## src/rtl/panel_scan_controller.sv

```systemverilog
// Scan sequencer for the three-colour panel driver: per frame it loads brightness once,
// then for every row and PWM step it loads, shifts and latches one row of LED values.
module panel_scan_controller #(
   parameter int NUM_ROWS     = 16,
   parameter int PWM_STEPS    = 256,
   parameter int BITS_PER_ROW = 16,
   parameter int SHIFT_DIV    = 2,
   localparam int ROW_W       = (NUM_ROWS > 1) ? $clog2(NUM_ROWS) : 1
) (
   input  logic             clk,
   input  logic             reset,
   input  logic             enable,
   input  logic [7:0]       brightness_in,
   input  logic             brightness_update,
   output logic             shift,
   output logic             load_led_vals,
   output logic             load_brightness,
   output logic [7:0]       brightness,
   output logic [ROW_W-1:0] read_port_row_addr,
   output logic [7:0]       pwm_step,
   output logic             latch,
   output logic             blank,
   output logic [ROW_W-1:0] row_select,
   output logic             frame_done,
   output logic             busy
);

   localparam int DIV_W = $clog2(SHIFT_DIV);
   localparam int BIT_W = (BITS_PER_ROW > 1) ? $clog2(BITS_PER_ROW) : 1;

   localparam logic [2:0] S_IDLE   = 3'd0;
   localparam logic [2:0] S_BRIGHT = 3'd1;
   localparam logic [2:0] S_SETUP  = 3'd2;
   localparam logic [2:0] S_LOAD   = 3'd3;
   localparam logic [2:0] S_SHIFT  = 3'd4;
   localparam logic [2:0] S_LATCH  = 3'd5;

   localparam logic [ROW_W-1:0] LAST_ROW  = ROW_W'(NUM_ROWS - 1);
   localparam logic [7:0]       LAST_STEP = 8'(PWM_STEPS - 1);
   localparam logic [DIV_W-1:0] LAST_DIV  = DIV_W'(SHIFT_DIV - 1);
   localparam logic [BIT_W-1:0] LAST_BIT  = BIT_W'(BITS_PER_ROW - 1);

   logic [2:0]       state;
   logic [ROW_W-1:0] row;
   logic [7:0]       step;
   logic [DIV_W-1:0] div_cnt;
   logic [BIT_W-1:0] bit_cnt;
   logic [7:0]       pending;
   // Set once a row has been latched in the current frame; outputs stay lit until the next latch.
   logic             lit;

   assign shift              = (state == S_SHIFT) && (div_cnt == '0);
   assign load_led_vals      = (state == S_LOAD);
   assign load_brightness    = (state == S_BRIGHT);
   assign latch              = (state == S_LATCH);
   assign blank              = ~lit | latch;
   assign busy               = (state != S_IDLE);
   assign frame_done         = latch && (row == LAST_ROW) && (step == LAST_STEP);
   assign read_port_row_addr = row;
   assign pwm_step           = step;

   always_ff @(posedge clk) begin
      if (reset) begin
         state      <= S_IDLE;
         row        <= '0;
         step       <= '0;
         div_cnt    <= '0;
         bit_cnt    <= '0;
         pending    <= '0;
         brightness <= '0;
         row_select <= '0;
         lit        <= 1'b0;
      end else begin
         if (brightness_update) pending <= brightness_in;
         case (state)
            S_IDLE: begin
               if (enable) begin
                  state      <= S_BRIGHT;
                  brightness <= pending;
               end
            end
            S_BRIGHT: state <= S_SETUP;
            S_SETUP:  state <= S_LOAD;
            S_LOAD: begin
               state   <= S_SHIFT;
               div_cnt <= '0;
               bit_cnt <= '0;
            end
            S_SHIFT: begin
               if (div_cnt == LAST_DIV) begin
                  div_cnt <= '0;
                  if (bit_cnt == LAST_BIT) state <= S_LATCH;
                  else bit_cnt <= bit_cnt + 1'b1;
               end else begin
                  div_cnt <= div_cnt + 1'b1;
               end
            end
            S_LATCH: begin
               row_select <= row;
               if (step != LAST_STEP) begin
                  step  <= step + 1'b1;
                  state <= S_SETUP;
                  lit   <= 1'b1;
               end else begin
                  step <= '0;
                  if (row != LAST_ROW) begin
                     row   <= row + 1'b1;
                     state <= S_SETUP;
                     lit   <= 1'b1;
                  end else begin
                     // End of frame: enable is only honoured here and in IDLE.
                     row <= '0;
                     lit <= 1'b0;
                     if (enable) begin
                        state      <= S_BRIGHT;
                        brightness <= pending;
                     end else begin
                        state <= S_IDLE;
                     end
                  end
               end
            end
            default: state <= S_IDLE;
         endcase
      end
   end

endmodule
```

## config.mk

```make
export PLATFORM = asap7
export DESIGN_NAME = panel_scan_controller
export DESIGN_NICKNAME = d
export VERILOG_FILES = /design/src/rtl/panel_scan_controller.sv
export SDC_FILE = /design/constraint.sdc
export NUM_CORES = 1
export LEC_CHECK = 0
export ABC_AREA = 1
export BUFFER_PORTS_ARGS = -buffer_cell BUFx4_ASAP7_75t_R
export CORE_MARGIN = 1
export CORE_UTILIZATION = 34
export CORNER = TC
export CTS_CLUSTER_DIAMETER = 30
export DETAILED_ROUTE_END_ITERATION = 12
export GPL_ROUTABILITY_DRIVEN = 0
export PLACE_DENSITY_LB_ADDON = 0.2
export SYNTH_ARGS = -nofsm -noshare
export SYNTH_HDL_FRONTEND = slang
export SYNTH_SLANG_ARGS = --single-unit
export TNS_END_PERCENT = 100
```

## constraint.sdc

```tcl
# times in ps, capacitances in fF
create_clock -name clk -period 760 [get_ports clk]
set_input_delay 114 -clock clk [delete_from_list [all_inputs] [get_ports clk]]
set_output_delay 114 -clock clk [all_outputs]
set_load 0.5 [all_outputs]
```

## Word level (Yosys, flattened, before mapping)

Index checks and enable logic that the tools add are counted.
W data, S select, Z words.

- Bits in registers: 41
- Bits of input ports: 12
- Logic and storage cells: 64

- Add/subtract/negate cells: 4
- Eq/ne operators: 16
- Muxes and demuxes: 20
- Bitwise gates (word level): 4
- Reductions and logical operators: 11

Operators with widths:

| kind | number |
|---|---|
| $mux W8 | 4 |
| $pmux W3 S6 | 1 |
| $pmux W8 S2 | 1 |
| $mux W4 | 3 |
| $ne A2 B2 Y1 const B | 5 |
| $mux W3 | 3 |
| $reduce_and A3 Y1 | 3 |
| $add A4 B1 Y4 const B | 2 |
| $add A8 B1 Y8 const B | 1 |
| $eq A4 B4 Y1 const B | 2 |
| $eq A8 B8 Y1 const B | 1 |
| $ne A8 B8 Y1 const B | 1 |
| $pmux W4 S2 | 1 |
| $eq A3 B2 Y1 const B | 2 |
| $eq A3 B3 Y1 const B | 2 |
| $mux W1 | 4 |
| $mux W2 | 2 |
| $ne A4 B4 Y1 const B | 1 |
| $reduce_bool A2 Y1 | 2 |
| $eq A3 B1 Y1 const B | 1 |
| $logic_and A1 B1 Y1 | 3 |
| $logic_not A3 Y1 | 1 |
| $not A1 Y1 | 3 |
| $reduce_bool A3 Y1 | 1 |
| other kinds (5) | 5 |

## Depth between registers and ports, before layout

Gate-level depths: netlist of run 1.

- Word-level depth: 4
- Depth in mapped cells: 8
- Mapped depth without buffers: 7

## Worst setup path before layout of run 1

No wires, ideal clock.

- Path type: reg2out
- From: register state[2]
- To: output port frame_done
- Arrival: 175.7 ps
- Required time: 646.0 ps
- Setup slack: 470.3 ps
- Cell stages (with the launch flop): 7
- Path buffers: 2
- Path through: DFFHQNx1 BUFx6f INVx1 AND3x1 BUFx6f NAND3x1 INVx1

- Longest elaborated chain between the ends: 3

Ends and longest elaborated chain:

| element | RTL line | RTL |
|---|---|---|
| start: declaration | 43 | `logic [2:0] state;` |
| start signal: assignment | 64 | `state <= S_IDLE;` |
| start signal: assignment | 78 | `state <= S_BRIGHT;` |
| start signal: assignment | 82 | `S_BRIGHT: state <= S_SETUP;` |
| $eq A3 B3 Y1 | 55 | `assign latch = (state == S_LATCH);` |
| net latch | 21 | `output logic latch,` |
| $logic_and A1 B1 Y1 (2 in a row) | 58 | `assign frame_done = latch && (row == LAST_ROW) && (step == LAST_STEP);` |
| end: declaration | 24 | `output logic frame_done,` |

The timed path passes the listed nets, and every way through them passes these cells.

## Final worst setup path of run 1

- From: register state[2]
- To: output port frame_done

- Longest elaborated chain between the ends: 3

Ends and longest elaborated chain:

| element | RTL line |
|---|---|
| $eq A3 B3 Y1 | 55 |
| $logic_and A1 B1 Y1 (2 in a row) | 58 |

No other way between the ends.

==> results of run 1 <==
## final timing paths
path	start	to	slack, ps
worst min-delay path	bit_cnt[3]	bit_cnt[3]	55
worst max-delay path	state[2]	frame_done	336
worst max register to register	state[1]	brightness[1]	452
worst min register to register	bit_cnt[3]	bit_cnt[3]	55
## per-layer routing
layer / vias to the layer above / global-route usage (%) / part of all wire (%) / wire (um)
M3: 68 / 9.45 / 43 / 224
M5: 0 / 2.11 / 5.0 / 26
M4: 30 / 2.52 / 7.0 / 36
M2: 1008 / 11.4 / 44 / 229
M7: - / 0 / 0 / 0
M1: 852 / - / - / -
M6: 0 / 0 / 0 / 0
## worst register-to-register path: stages (launching register included)
cell      delay, ps
DFFHQNx1         75
INVx1            21
OR3x1            61
AOI21x1          27
OAI21x1          56
AND2x2           46
NOR2x1           11
## cell families after synthesis
logic type      Yosys count
compound gates           61
xor+xnor                  3
buf+inv                  60
flops                    41
simple gates             86
## flip-flops by register name, indices dropped and copies added (netlist names)
register / count
state: 3
div_cnt: 1
pending: 8
read_port_row_addr: 4
bit_cnt: 4
row_select: 4
brightness: 8
lit: 1
pwm_step: 8
## synth_stat cells
cell,number,area share (%)
NAND2x1,25,7.2
NOR3x1,1,0.53
AND2x4,3,1.4
AO21x1,5,1.4
INVx1,50,7.2
AND3x1,11,3.2
OA21x2,29,9.8
NOR2x2,2,0.96
AND2x2,13,3.8
BUFx2,6,1.4
NAND2x2,1,0.48
OA211x2,1,0.39
NAND3x1,2,1.1
XOR2x2,3,1.6
NOR2x1,22,6.4
OR3x1,5,1.4
BUFx6f,4,1.9
DFFHQNx1,41,39
OAI21x1,15,5.8
AOI21x1,11,4.2
OR2x2,1,0.29
## final cells by class
class                   instances  area, um2
clock buffers                   6      0.569
clock inverters                 1     0.0729
fillers                       444       50.0
inverters                      50       2.19
multi-input cells             150       15.1
flip-flops and latches         41       12.0
well taps                      68       1.98
repair buffers                 43       4.37
## power breakdown
| part | leakage (nW) | internal, mW | switching (mW) |
|---|---|---|---|
| logic | 24.1 | 0.0168 | 0.0148 |
| clock network | 0.725 | 0.0128 | 0.0208 |
| registers | 9.10 | 0.0690 | 0.00254 |
| total | 33.9 | 0.0986 | 0.0382 |
## per-stage QoR
step / utilization [%] / instance area, um2 / hold WS (ps)
after global routing: 42.0 / 36.3 / 57.3
after detailed placement: 41.3 / 35.6 / 57.2
final: 42.0 / 36.3 / 54.6
after floorplan: - / 30.3 / 54.6
after CTS: 42.0 / 36.3 / 55.7
after global placement: 41.3 / 35.6 / 56.7
==> metrics.yaml, run 1 <==
clock_network:
  clockRootBuffer: "BUFx2"
  cts.hold.buffers_added: 0
  post_cts.resized_instances: 0
  clock_transition_at_the_registers_of_the_reported_paths_ps: 36
  cts.repair_timing.setup_buffer_count: 0
  tritoncts_clock_tree: "done"
  clkSinkCount: 41
  htreeDepth: 2
  number_of_buffers_on_the_longest_clock_path: 2
  number_of_buffers_added_by_the_clock_tree_synthesis_step: 5
  clk_latency_ps: 54
synthesis:
  synthesis.nets: 263
  postSynthRegisterBits: 41
  syn_area_um2: 30.3
  synth_comb_area_leader: "simple AND/OR/NAND/NOR gates"
  post_synth_fa_ha_maj_area_fraction_pct: 0
  post_synth_and_or_nand_nor_area_fraction_pct: 26.7
  synth_warnings: 1
  post_synthesis_compound_gate_area_fraction_pct: 21.6
  yosysSeqAreaShare_pct: 39.5
  synth_area_per_cell_um2: 0.121
  post_synth_num_cell_types: 21
  synth_xor_area_share_pct: 1.59
  synth_cells: 251
timing:
  finalSetupViolCount: 0
  finClkSkew_ps: 5.27
  rsz0062_at_grt: "false"
  finalWorstSetupSlack_ps: 336
  timing_hold_violations_final: 0
  slew_viol_final: 0
  final_min_period_over_clock_period_pct: 55.8
  max_slew_margin_pct: 54.7
  timing_worst_slew_pin_value_ps: 145
  timing_limited_maximum_frequency_mhz: 2360
  fin_crit_ps: 424
  timing.setup.tns_ps: 0
finish:
  antenna_cells_inserted: 0
  post_route_cells_drive_above_1_share_pct: 35.4
  flow.area_growth_from_synthesis_pct: 19.7
  finish.net_count: 303
  finish.cell_count_without_fillers: 359
  mostFrequentLayoutCells: "50 x INVx1, 42 x BUFx4, 41 x DFFHQNx1"
  layout_commonest_cell: "INVx1"
floorplanning:
  floorplan.core_area_um2: 86.3
  pin_count: 43
  design.die.area_um2: 131
  chipWidth_um: 11.4
  starting_density_pct: 35.1
  placement_rows: 34
  die_height_um: 11.4
grt:
  grt_first_pass_wirelength_um: 898
  first_global_vias: 2064
  grt_max_degree: 24
  grt-ovfl-total: 0
  grt_util_all_layers_pct: 5.17
detailed_routing:
  first_pass_iters: 2
  vias_per_cell: 5.45
  ant_nets: 0
  finalWirelength_um: 516
  drt_iter0_drc: 24
  remaining_drc_errors: 0
  routed-via-count: 1958
  post_drt_wl_per_cell_um: 1.44
worst_setup_path:
  crit_required_ps: 646
  timing.critical_path.mode_cell: "INVx1"
  cp.depth: 5
  crit_path_cell_trace: "INVx1 -> AND3x1 -> NAND3x1 -> INVx1 -> BUFx4"
  worst-endpoint-arrival_ps: 310
  cp_max_fo: 12
  cell_family_with_most_cp_delay: "simple AND/OR/NAND/NOR gates"
  critPathKind: "flip-flop to output pin"
  largest_stage_delay_worst_path_ps: 84
  critical_path.endpoint_type: "output pin"
  cp-start-kind: "flip-flop"
  number_of_buffer_and_inverter_stages_on_the_critical_path: 3
  count_of_cells_along_the_worst_register_to_register_path: 6
  critical_path.slowest_cell: "DFFHQNx1"
placed_design:
  io_buffers: 42
  hpwlAfterDp_um: 393
  preCtsSetupSlack_ps: 396
  placed_cells_incl_taps: 352
min_path:
  worstHoldPathType: "flip-flop to flip-flop"
  min_path_cells: 1
pwr:
  p_total_uw: 137
  power.ir.vdd_worst_uv: 959
  cellPowerDensity_nw_per_um2: 3770
  leakage_nw: 33.9
outcome:
  run_status: "finished, final reports clean"
flow_run:
  maxCapViolations: 0
Note: power is estimated with default switching activity, not from simulation.
==> run 2: changes to the inputs <==
==> constraint.sdc (replaced) <==
# times in ps, capacitances in fF
create_clock -name clk -period 352 [get_ports clk]
set_input_delay 52.8 -clock clk [delete_from_list [all_inputs] [get_ports clk]]
set_output_delay 52.8 -clock clk [all_outputs]
set_load 0.5 [all_outputs]
==> run 2 against run 1 <==
Net effect:
- combinational power grew 120%
- routed wire length shrank 1.2%
- core utilization up 0.32 points
- critical path depth shrank 1
- worst setup slack worse by 320 ps
- critical path type unchanged
- sequential cell count stayed put
- clock skew shrank 0.65 ps
==> metrics.yaml, run 2 (synthesis results as in run 1) <==
timing:
  fin_crit_ps: 337
  max_slew_margin_pct: 54.3  # -0.45 points
  finalWorstSetupSlack_ps: 15.0  # -321 ps
  slew_viol_final: 0  # unchanged
  timing_limited_maximum_frequency_mhz: 2970
  fin_worst_hold_slack_ps: 18.1  # -36.5 ps
  final_min_period_over_clock_period_pct: 95.7
  timing_hold_violations_final: 0  # unchanged
  rsz0062_at_grt: "false"
  finClkSkew_ps: 4.62  # -0.649 ps
  timing_worst_slew_pin_value_ps: 146  # +1.44 ps
  timing.setup.tns_ps: 0  # unchanged
  finalSetupViolCount: 0  # unchanged
pwr:
  power.share.sequential_pct: 51.5  # -0.8 points
  clock_power_share_pct: 25.6  # +1.0 points
  leakage_nw: 34.4  # +1.4%
  internal_power_uw: 214  # +120%
  cellPowerDensity_nw_per_um2: 8200  # +120%
  power_frac_comb_pct: 22.9  # -0.2 points
  power.ir.vdd_worst_uv: 2630  # +170%
  power.switching_uw: 85.4  # +120%
  p_sw_share_pct: 28.5  # +0.60 points
detailed_routing:
  finalWirelength_um: 510  # -1.2%
  drt_iter0_drc: 34  # +42%
  remaining_drc_errors: 0  # unchanged
  post_drt_wl_per_cell_um: 1.41  # -2.0%
  vias_per_cell: 5.43  # -0.47%
  ant_nets: 0  # unchanged
  routed-via-count: 1965  # +0.36%
  first_pass_iters: 3  # +1
placed_design:
  preCtsSetupSlack_ps: 52.4  # -343 ps
  place_area_um2: 35.8  # +0.49%
  io_buffers: 42  # unchanged
  hpwlAfterDp_um: 393  # about the same
clock_network:
  cts.hold.buffers_added: 0  # unchanged
  clk_latency_ps: 55  # about the same
  clkSinkCount: 41  # unchanged
  number_of_buffers_added_by_the_clock_tree_synthesis_step: 5  # unchanged
  htreeDepth: 2  # unchanged
  tritoncts_clock_tree: "done"
  clockRootBuffer: "BUFx2"
  clock_transition_at_the_registers_of_the_reported_paths_ps: 39  # +3 ps
  cts.repair_timing.setup_buffer_count: 0  # unchanged
  number_of_buffers_on_the_longest_clock_path: 2  # unchanged
worst_setup_path:
  cp-start-kind: "flip-flop"
  largest_stage_delay_worst_path_ps: 83  # about the same
  critPathKind: "flip-flop to output pin"
  r2r_end: "brightness[4]"
  reg2reg_slack_ps: 58  # -395 ps
  cp_max_fo: 12  # unchanged
  worst-endpoint-arrival_ps: 284  # -26 ps
  critical_path.slowest_cell: "DFFHQNx2"
  count_of_cells_along_the_worst_register_to_register_path: 6  # unchanged
  crit_path_cell_trace: "INVx1 -> AND3x2 -> OR2x2 -> BUFx4"
  critical_path.endpoint_type: "output pin"
  regToRegStartpoint: "state[1]"
  crit_required_ps: 299  # -347 ps
floorplanning:
  chipWidth_um: 11.4  # unchanged
  design.die.area_um2: 131  # unchanged
  die_height_um: 11.4  # unchanged
  placement_rows: 34  # unchanged
  starting_density_pct: 35.1  # unchanged
  pin_count: 43  # unchanged
  floorplan.core_area_um2: 86.3  # unchanged
min_path:
  hold_end: "lit"
  min-delay-start: "reset"
  min_path_cells: 2  # +1
  worstHoldPathType: "primary input to flip-flop"
grt:
  grt_first_pass_wirelength_um: 884  # -1.6%
  grt_util_all_layers_pct: 5.04  # -0.13 points
  grt_max_degree: 20  # -17%
  first_global_vias: 2045  # -0.92%
  grt-ovfl-total: 0  # unchanged
finish:
  post_route_cells_drive_above_1_share_pct: 36.7  # +1.3 points
  antenna_cells_inserted: 0  # unchanged
  layout_commonest_cell: "INVx1"
  final_cell_area_um2: 36.5  # +0.76%
  finish.utilization_pct: 42.4  # +0.32 points
  mostFrequentLayoutCells: "50 x INVx1, 42 x BUFx4, 40 x DFFHQNx1"
  flow.area_growth_from_synthesis_pct: 20.7
  finish.net_count: 305  # +0.66%
flow_run:
  maxCapViolations: 0  # unchanged
outcome:
  run_status: "finished, final reports clean"
==> run 2: changes by cell type in the layout (fill, tap and decap cells not counted) <==
cell,delta
BUFx3,+2
AND3x1,-1
AND3x2,+1
DFFHQNx1,-1
DFFHQNx2,+1
INVx3,+1
==> run 2: layout make-up <==
class                   count  area (um2)
well taps                  68        1.98
flip-flops and latches     41        12.0
clock inverters             2       0.146
inverters                  50        2.19
multi-input cells         150        15.1
clock buffers               6       0.569
repair buffers             45        4.55
fillers                   467        49.7
==> run 2: stage by stage <==
stage                     total power [mW]  instances
after detailed placement             0.230        354
after global placement               0.230        354
after floorplan                      0.213        251
final                                0.300        362
after global routing                 0.311        362
after CTS                            0.303        362
==> run 2: worst max-delay path: cells and delay by family, from the launching register on <==
kind	cells	cell delay (ps)
buffers and inverters	2	53
flip-flops	1	83
AND/OR/NAND/NOR	2	90
==> run 2: worst max path at each step <==
stage | from | endpoint | slack [ps] | depth (start not counted)
CTS | state[2] | blank | 8 | 4
global placement | state[2] | frame_done | 57 | 5
global route | state[2] | blank | 4 | 4
detailed placement | state[2] | frame_done | 52 | 5
finish | state[2] | blank | 15 | 4
floorplan | state[1] | brightness[5] | 98 | 8
==> run 2: timing repair <==
| action | CTS | global route |
|---|---|---|
| setup endpoints to repair | 2 | 1 |
| resized for setup | 1 | 1 |
| pin swaps | 0 | 0 |
==> run 2: power by group through the flow <==
stage	Sequential, mW	Combinational (mW)	Clock, mW
after global placement	0.161	0.0694	0
after detailed placement	0.161	0.0693	0
after floorplan	0.160	0.0531	0
after global routing	0.155	0.0726	0.0834
after CTS	0.154	0.0696	0.0787
final	0.154	0.0686	0.0767
==> run 2: layer usage <==
layer | wire [um] | share of wire (%) | vias to the layer above | GRT usage [%]
M1 | - | - | 857 | -
M2 | 228 | 45 | 1015 | 11.1
M3 | 223 | 44 | 64 | 9.18
M4 | 34 | 6.7 | 29 | 2.37
M5 | 24 | 4.7 | 0 | 2.15
M6 | 0 | 0 | 0 | 0
M7 | 0 | 0 | - | 0
==> run 3: changes to the inputs <==
--- a/config.mk
+++ b/config.mk
@@ -5,7 +5,6 @@
 export SDC_FILE = /design/constraint.sdc
 export NUM_CORES = 1
 export LEC_CHECK = 0
-export ABC_AREA = 1
 export BUFFER_PORTS_ARGS = -buffer_cell BUFx4_ASAP7_75t_R
 export CORE_MARGIN = 1
 export CORE_UTILIZATION = 34
==> run 3 against run 2 <==
Net effect:
- clock power rose by 8.6%
- sequential power shrank 4%
- highest routed layer unchanged
- first-iteration DRC count grew 130%
==> metrics.yaml, run 3 <==
outcome:
  run_status: "finished, final reports clean"
finish:
  post_route_cells_drive_above_1_share_pct: 37.2  # +0.47 points
  count_of_filler_cells_inserted_in_the_layout: 459  # -1.7%
  multiInputGateArea_um2: 16.6  # +9.7%
  flow.area_growth_from_synthesis_pct: 19.6
  mostFrequentLayoutCells: "46 x INVx1, 42 x BUFx4, 40 x DFFHQNx1"
  finish.net_count: 312  # +2.3%
  layout_commonest_cell: "INVx1"
  sequential_cell_area_um2: 12.0  # unchanged
  finish.utilization_pct: 41.9  # -0.51 points
  antenna_cells_inserted: 0  # unchanged
grt:
  grt_first_pass_wirelength_um: 1060  # +20%
  grt_use_m2_pct: 14.3  # +3.2 points
  grt.m3_usage_pct: 11.1  # +1.9 points
  first_global_vias: 2292  # +12%
  grt-busiest-layer: "M2"
  grt_max_degree: 30  # +50%
  grt-ovfl-total: 0  # unchanged
  grt_util_all_layers_pct: 5.97  # +0.94 points
  global_route.usage.m4_pct: 2.29  # -0.082 points
placed_design:
  io_buffers: 42  # unchanged
  hpwlAfterDp_um: 459  # +17%
detailed_routing:
  drt_iter0_drc: 78  # +130%
  first_pass_iters: 3  # unchanged
  routed-via-count: 2405  # +22%
  vias_per_cell: 6.48  # +19%
  post_drt_wl_per_cell_um: 1.76  # +25%
  ant_nets: 0  # unchanged
  finalWirelength_um: 653  # +28%
  remaining_drc_errors: 0  # unchanged
synthesis:
  postSynth.topFlopCell: "DFFHQNx1"
  synth_async_sr_flop_share_pct: 0  # unchanged
  synth_xor_area_share_pct: 1.50  # -0.084 points
  post_synth_fa_ha_maj_area_fraction_pct: 0  # unchanged
  yosys.area.top_type_share_pct: 37.4  # -2.1 points
  synth_comb_area_leader: "simple AND/OR/NAND/NOR gates"
  post-synth-top-area-cell: "DFFHQNx1"
  post_synth_num_cell_types: 31  # +48%
  synthesis.nets: 277  # +5.3%
  synth_cells: 265  # +5.6%
  synth_warnings: 1  # unchanged
  syn_area_um2: 32.0  # +5.6%
  postSynthRegisterBits: 41  # unchanged
  post_synth_and_or_nand_nor_area_fraction_pct: 28.9  # +2.2 points
  synth_top_cells_by_count: "46 x INVx1, 41 x DFFHQNx1, 28 x AND3x1, 22 x OA211x2, 16 x NOR2x1"
  post_synthesis_compound_gate_area_fraction_pct: 20.9  # -0.69 points
  yosysSeqAreaShare_pct: 37.4  # -2.1 points
  synth_most_common_cell: "INVx1"
  ys_top_cells_by_area: "DFFHQNx1 37%, OA211x2 8.0%, AND3x1 7.7%"
  synth_area_per_cell_um2: 0.121  # about the same
pwr:
  power.share.sequential_pct: 54.2  # +2.7 points
  power_frac_comb_pct: 15.3  # -7.6 points
  cellPowerDensity_nw_per_um2: 7150  # -13%
  p_sw_share_pct: 27.5  # -0.97 points
  leakage_nw: 37.6  # +9.1%
  power.ir.vdd_worst_uv: 1920  # -27%
  clock_power_share_pct: 30.5  # +4.9 points
  power.switching_uw: 75.2  # -12%
  internal_power_uw: 198  # -7.5%
timing:
  rsz0062_at_grt: "false"
  finClkSkew_ps: 6.36  # +1.74 ps
  timing.setup.tns_ps: 0  # unchanged
  timing_limited_maximum_frequency_mhz: 3000  # +1.1%
  fin_crit_ps: 333  # -3.77 ps
  final_min_period_over_clock_period_pct: 94.7  # -1.1 points
  slew_viol_final: 0  # unchanged
  timing_hold_violations_final: 0  # unchanged
  max_slew_margin_pct: 68.0  # +14 points
  timing_worst_slew_pin_value_ps: 102  # -44.0 ps
  finalSetupViolCount: 0  # unchanged
clock_network:
  cts.hold.buffers_added: 0  # unchanged
  clockRootBuffer: "BUFx2"
  tritoncts_clock_tree: "done"
  post_cts.resized_instances: 0  # -1
  htreeDepth: 2  # unchanged
  clk_latency_ps: 57  # +2 ps
  clock_transition_at_the_registers_of_the_reported_paths_ps: 44  # +4 ps
  number_of_buffers_added_by_the_clock_tree_synthesis_step: 5  # unchanged
  clkSinkCount: 41  # unchanged
  cts.repair_timing.setup_buffer_count: 0  # unchanged
  number_of_buffers_on_the_longest_clock_path: 2  # unchanged
floorplanning:
  starting_density_pct: 35.0  # -0.10 points
  chipWidth_um: 11.7  # +2.3%
  placement_rows: 35  # +2.9%
  design.die.area_um2: 137  # +4.6%
  floorplan.core_area_um2: 91.3  # +5.9%
  die_height_um: 11.7  # +2.3%
  pin_count: 43  # unchanged
worst_setup_path:
  r2r_end: "brightness[1]"
  crit_path_cell_trace: "AND2x2 -> NAND2x1 -> BUFx4"
  cp_max_fo: 15  # +3
  critical_path.endpoint_type: "output pin"
  largest_stage_delay_worst_path_ps: 86  # +3 ps
  crit_required_ps: 299  # about the same
  worst-endpoint-arrival_ps: 280  # -4 ps
  regToRegStartpoint: "read_port_row_addr[2]"
  cp-start-kind: "flip-flop"
  worstSetupStartpoint: "state[1]"
  critical_path.slowest_cell: "DFFHQNx1"
  count_of_cells_along_the_worst_register_to_register_path: 4  # -2
  critPathKind: "flip-flop to output pin"
  reg2reg_slack_ps: 86  # +28 ps
min_path:
  worstHoldPathType: "primary input to flip-flop"
  min-delay-start: "reset"
  hold_end: "lit"
  min_path_cells: 2  # unchanged
flow_run:
  maxCapViolations: 0  # unchanged
run 3: cell types whose count changed after synthesis, sizes merged, moves of 10 or more:
cell,change
AND3,+17
AND2,-10
OA211,+21
OA21,-24
NAND2,-12
OAI21,-13
run 3: cell type report:
cell class                 count  area share, %
multi-input combinational    157           43.4
sequential                    41           31.3
timing repair buffer          46           12.1
inverter                      49           5.72
tap                           70           5.34
clock buffer                   7           1.79
clock inverter                 1          0.267
run 3: worst max path at each step:
| stage | endpoint | slack (ps) | cells after the start |
|---|---|---|---|
| 6_report | busy | 19 | 3 |
| 5_1_grt | busy | 3 | 3 |
| 3_3_place_gp | frame_done | 77 | 4 |
| 4_1_cts | frame_done | 5 | 4 |
| 3_5_place_dp | frame_done | 76 | 4 |
| 2_1_floorplan | read_port_row_addr[3] | 106 | 5 |
run 3: through the flow:
stage	total power, mW	area [um2]	hold WS, ps	cells	setup slack (ps)
3_5_place_dp	0.196	37.2	56.7	363	75.5
5_1_grt	0.282	38.2	21.8	371	2.74
6_report	0.273	38.2	26.9	371	18.8
4_1_cts	0.275	38.0	24.1	371	4.71
2_1_floorplan	0.185	32.0	54.0	265	106
3_3_place_gp	0.196	37.2	56.4	363	77.4
run 3: layer usage:
metal | vias to the layer above | share of wire [%] | wire [um]
M1 | 989 | - | -
M2 | 1283 | 43 | 279
M3 | 111 | 46 | 298
M4 | 22 | 8.7 | 57
M5 | 0 | 2.8 | 18
M6 | 0 | 0 | 0
M7 | - | 0 | 0
run 3: power groups by stage:
stage / Combinational, mW / Sequential, mW / Clock, mW
finish: 0.0419 / 0.148 / 0.0833
global route: 0.0444 / 0.149 / 0.0886
CTS: 0.0421 / 0.148 / 0.0847
detailed placement: 0.0419 / 0.154 / 0
global placement: 0.0420 / 0.154 / 0
floorplan: 0.0330 / 0.152 / 0
run 3: logic make-up after synthesis:
group,after synthesis
simple gates,100
flops,41
xor+xnor,3
buf+inv,67
compound gates,54
run 3: worst max-delay path, delay by kind of cell, from the launching register on:
kind	cells	cell delay, ps
and+or+nand+nor	2	97
buffers and inverters	1	37
DFF	1	86
